`config.mk`:
```
export PLATFORM = asap7
export DESIGN_NAME = wb_regfile
export DESIGN_NICKNAME = d
export VERILOG_FILES = /design/src/rtl/mips_pkg.sv /design/src/rtl/wb_mux.sv /design/src/rtl/wb_regfile.sv
export SDC_FILE = /design/constraint.sdc
export NUM_CORES = 2
export LEC_CHECK = 0
export BUFFER_PORTS_ARGS = -buffer_cell BUFx2_ASAP7_75t_R
export CAP_MARGIN = 20
export CORE_ASPECT_RATIO = 2
export CORE_UTILIZATION = 53
export CORNER = TC
export DETAILED_ROUTE_END_ITERATION = 10
export PLACE_DENSITY = 0.76
export SYNTH_ARGS = -nofsm -noshare
export SYNTH_HDL_FRONTEND = slang
export SYNTH_HIERARCHICAL = 1
export SYNTH_MINIMUM_KEEP_SIZE = 0
export SYNTH_SLANG_ARGS = --single-unit
export TNS_END_PERCENT = 1
```
`constraint.sdc`:
```
# times in ps, capacitances in fF
create_clock -name clk -period 560 [get_ports clk]
set_input_delay 56 -clock clk [delete_from_list [all_inputs] [get_ports clk]]
set_output_delay 56 -clock clk [all_outputs]
set_load 3 [all_outputs]
```
`src/rtl/mips_pkg.sv`:
```
// Shared MIPS datapath constants.
// Register file geometry and the hard-wired zero register index.
package mips_pkg;

   localparam int DATA_W   = 32;
   localparam int ADDR_W   = 5;
   localparam int NUM_REGS = 32;
   localparam int REG_ZERO = 0;

endpackage

```
`src/rtl/wb_mux.sv`:
```
// Write-back source select and commit qualifier.
// Picks load data or ALU result; flags a real register write.
module wb_mux
   import mips_pkg::*;
#(
   parameter int DATA_W = mips_pkg::DATA_W,
   parameter int ADDR_W = mips_pkg::ADDR_W
) (
   input  logic              rst,
   input  logic              WB_EN,
   input  logic              MEM_R_EN,
   input  logic [DATA_W-1:0] read_data,
   input  logic [DATA_W-1:0] ALUresult,
   input  logic [ADDR_W-1:0] Dest,
   output logic [DATA_W-1:0] wb_data,
   output logic              wb_valid
);

   logic dest_nz;

   assign dest_nz = (Dest != ADDR_W'(REG_ZERO));

   // Source select; the enable is checked separately so an unknown
   // select with WB_EN low can never reach the register file.
   always_comb begin
      wb_data  = ALUresult;
      wb_valid = 1'b0;
      if (MEM_R_EN) begin
         wb_data = read_data;
      end
      if (!rst && WB_EN && dest_nz) begin
         wb_valid = 1'b1;
      end
   end

endmodule

```
`src/rtl/wb_regfile.sv`:
```
// MEM/WB write-back stage with 32x32 register file and retire counter.
// Optional same-cycle WB->ID bypass when WB_BYPASS_EN is defined.
module wb_regfile
   import mips_pkg::*;
#(
   parameter int DATA_W   = mips_pkg::DATA_W,
   parameter int ADDR_W   = mips_pkg::ADDR_W,
   parameter int NUM_REGS = mips_pkg::NUM_REGS,
   parameter int CNT_W    = 32
) (
   input  logic              clk,
   input  logic              rst,
   input  logic              WB_EN,
   input  logic              MEM_R_EN,
   input  logic [DATA_W-1:0] read_data,
   input  logic [DATA_W-1:0] ALUresult,
   input  logic [ADDR_W-1:0] Dest,
   input  logic [ADDR_W-1:0] rs_addr,
   input  logic [ADDR_W-1:0] rt_addr,
   output logic [DATA_W-1:0] rs_data,
   output logic [DATA_W-1:0] rt_data,
   output logic [DATA_W-1:0] wb_data,
   output logic              wb_valid,
   output logic [CNT_W-1:0]  wb_count
);

   logic [DATA_W-1:0] regs [NUM_REGS];
   logic [DATA_W-1:0] rs_rd;
   logic [DATA_W-1:0] rt_rd;

   wb_mux #(
      .DATA_W(DATA_W),
      .ADDR_W(ADDR_W)
   ) u_mux (
      .rst      (rst),
      .WB_EN    (WB_EN),
      .MEM_R_EN (MEM_R_EN),
      .read_data(read_data),
      .ALUresult(ALUresult),
      .Dest     (Dest),
      .wb_data  (wb_data),
      .wb_valid (wb_valid)
   );

   // Commit storage; wb_valid already excludes reset and register 0.
   always_ff @(posedge clk) begin
      if (rst) begin
         for (int i = 0; i < NUM_REGS; i++) begin
            regs[i] <= '0;
         end
      end else if (wb_valid) begin
         regs[Dest] <= wb_data;
      end
   end

   // Retired write-back counter, wraps naturally at 2**CNT_W.
   always_ff @(posedge clk) begin
      if (rst) begin
         wb_count <= '0;
      end else if (wb_valid) begin
         wb_count <= wb_count + CNT_W'(1);
      end
   end

   // Stored-value read ports; index 0 is hard-wired to zero.
   always_comb begin
      rs_rd = '0;
      rt_rd = '0;
      if (rs_addr != ADDR_W'(REG_ZERO)) begin
         rs_rd = regs[rs_addr];
      end
      if (rt_addr != ADDR_W'(REG_ZERO)) begin
         rt_rd = regs[rt_addr];
      end
   end

`ifdef WB_BYPASS_EN
   // Forward the value being committed this cycle to a matching reader.
   always_comb begin
      rs_data = rs_rd;
      rt_data = rt_rd;
      if (wb_valid && rs_addr == Dest) begin
         rs_data = wb_data;
      end
      if (wb_valid && rt_addr == Dest) begin
         rt_data = wb_data;
      end
   end
`else
   // No bypass: a new value shows up the cycle after commit.
   always_comb begin
      rs_data = rs_rd;
      rt_data = rt_rd;
   end
`endif

endmodule

```
==> results.yml <==
outcome:
  outcome: "finished with violations"
  violations: "max-slew violations"
critical_path:
  slowest_delay_ps: 85
  cp_slowest_cell: "OA211x2"
  start_kind: "input port"
  crit_arrival_ps: 492
  required_ps: 504
  critical_path_class: "in2out"
  rrSetupSlack_ps: 199
  endpoint_kind: "primary output"
  crit_chain: "BUFx8 -> BUFx10 -> OA211x2 -> OA21x2 -> OR4x1 -> AND2x2 -> AO32x1 -> BUFx2"
  critical_path_peak_fanout: 139
timing:
  setup_viol: 0
  relSlewSlack_pct: -3.41
  hold_viol_final: 0
  worstMarginPinSlew_ps: 331
  period_share_pct: 97.9
  finalMaxSlewViolations: 7
  tns_ps: 0
  rsz0062_at_grt: "no"
  fmax_ghz: 1.82
  min_period_ps: 548
  skew_ps: 9.52
clock_network:
  post_cts_resized: 0
  ctsRootBufferMaster: "BUFx16f"
  cts_setup_buffers: 0
  cts_buffers: 50
  cts_hold_buffers: 0
  cts_max_level: 2
  cts.sinks: 1056
  clock_latency_ps: 99
  clk_pin_slew_ps: 21
  cts_tree: "built"
  clock_path_buffers: 3
drt:
  ant_nets: 0
  drt-initial-drc-count: 2333
  drt_pass1_iterations: 6
  drt_wl_total_um: 31300
  drc: 0
  viasPerCell: 9.90
  wl_per_cell_um: 4.01
  via_count: 77200
finish:
  fillers: 8799
  finalNonFillerCells: 7799
  num_antenna_cells: 0
  finalNetCount: 7297
  multi_input_area_um2: 527
  syn_to_final_growth_pct: 2.30
  regArea_um2: 308
  drive_gt1_share_pct: 39.4
synth:
  synth-seq-cells: 1056
  synth_flop_cell: "DFFHQNx1"
  netlist_instances: 7616
  yosys_warnings: 33
  syn-num-nets: 7699
  syn_avg_cell_area_um2: 0.122
  synthArstFlopShare_pct: 0
  synth.largest_area_cell: "DFFHQNx1"
  synth_seq_area_share_pct: 33.2
  synth_top_area_share_pct: 33.2
  ys_top_cells_by_area: "DFFHQNx1 33%, OA21x2 12%, OA211x2 9.4%, OAI21x1 9.0%, NAND2x1 7.1%"
  post_synth_num_cell_types: 37
  netlist_area_um2: 928
floorplan:
  start_util_pct: 53.4
  core_area_um2: 1740
  die_x_um: 31.6
  die-area_um2: 1930
  ioPinCount: 212
  rows: 218
  die_y_um: 61.2
pwr:
  p_per_area_nw_per_um2: 5250
  leakage_nw: 956
  fin_total_pwr_w: 0.00498
  peakVddDrop_mv: 4.41
job:
  cap_violations: 0
place:
  portBuffers: 211
  routabilityCongestion: 0.615
  dp.cells: 7707
  dp_hpwl_um: 19300
global_route:
  grt_max_degree: 140
  gr-total-overflow: 0
  grt_pass1_vias: 66900
  grt_usage_pct: 18.6
  grt_pass1_wl_um: 43100
worst_hold_path:
  min_path_type: "in2reg"
==> registers in the layout, indices dropped and copies added, names as in the netlist <==
register,cells
regs,1024
wb_count,32
==> where the power goes <==
group          total, W  switching [W]  internal, W  leakage [nW]
Clock           0.00193       0.000823      0.00110          45.5
Sequential      0.00227      0.0000152      0.00225           231
Combinational  0.000787       0.000497     0.000289           680
==> kinds of logic (layout without fill, tap and decap cells) <==
family,Yosys count,after routing,share of synthesized area [%]
buffers and inverters,1513,1150,10.0
xor gates and xnor gates,25,25,0.438
DFF,1056,1056,33.2
AOI/OAI and AO/OA,3552,3552,42.2
and+or+nand+nor,1470,1470,14.2
==> path summary, 6_finish.rpt <==
check | startpoint | end | cells past startpoint
setup / recovery | rt_addr[0] | rt_data[14] | 8
hold / removal | rst | regs[11][12] | 3
setup reg to reg | wb_count[6] | wb_count[26] | 6
hold reg to reg | regs[11][10] | regs[11][10] | 2
==> synth_stat cells, types with 22 or more instances <==
cell type	count
OA21x2	1136
DFFHQNx1	1056
BUFx2	862
NAND2x1	752
OA211x2	752
OAI21x1	713
INVx1	621
AO21x1	408
AO32x1	341
AND2x2	309
OR4x1	162
OR3x1	94
OR2x2	57
AO221x1	43
NOR2x1	42
AO22x1	37
AND3x1	36
AO21x2	30
AOI211x1	28
BUFx3	22
==> per-layer routing <==
layer	vias to the layer above	wire length [µm]	track usage [%]
M1	26300	-	-
M2	41900	7790	35.4
M3	7873	16300	41.8
M4	1176	5160	5.57
M5	28	1950	7.20
M6	12	21	0.00637
M7	-	49	0.210
==> placed cells by master (no fill, tap or decap), types with 37 or more instances in the layout <==
cell / instances
NOR2x1: 42
OA211x2: 752
OAI21x1: 713
DFFHQNx1: 1056
OR3x1: 94
OA21x2: 1136
BUFx24: 54
AO21x1: 408
OR4x1: 162
AO22x1: 37
AO32x1: 341
AND2x2: 309
BUFx3: 133
AO221x1: 43
BUFx2: 213
BUFx6f: 84
INVx1: 612
OR2x2: 57
NAND2x1: 752
==> per-stage QoR <==
step	util, %	area, µm²	hold WS, ps	setup WS (ps)
floorplan	-	928	65.9	171
global placement	52.9	920	66.9	59.8
detailed placement	52.9	920	67.3	58.9
CTS	54.6	949	0.963	53.4
global route	54.6	950	13.9	29.5
finish	54.6	950	15.9	12.0
==> worst max-delay path, delay by kind of cell <==
family | cells | cell delay [ps]
AOI/OAI and AO/OA | 3 | 141
buffers and inverters | 3 | 124
and+or+nand+nor | 2 | 57
==> cell type report <==
class | count | share of cell area [%]
clock buffer | 80 | 2.90
sequential | 1056 | 32.4
timing repair buffer | 436 | 4.41
inverter | 623 | 2.90
multi-input combinational | 5047 | 55.5
tap | 546 | 1.68
clock inverter | 11 | 0.146
Note: power is estimated with default switching activity, not from simulation.
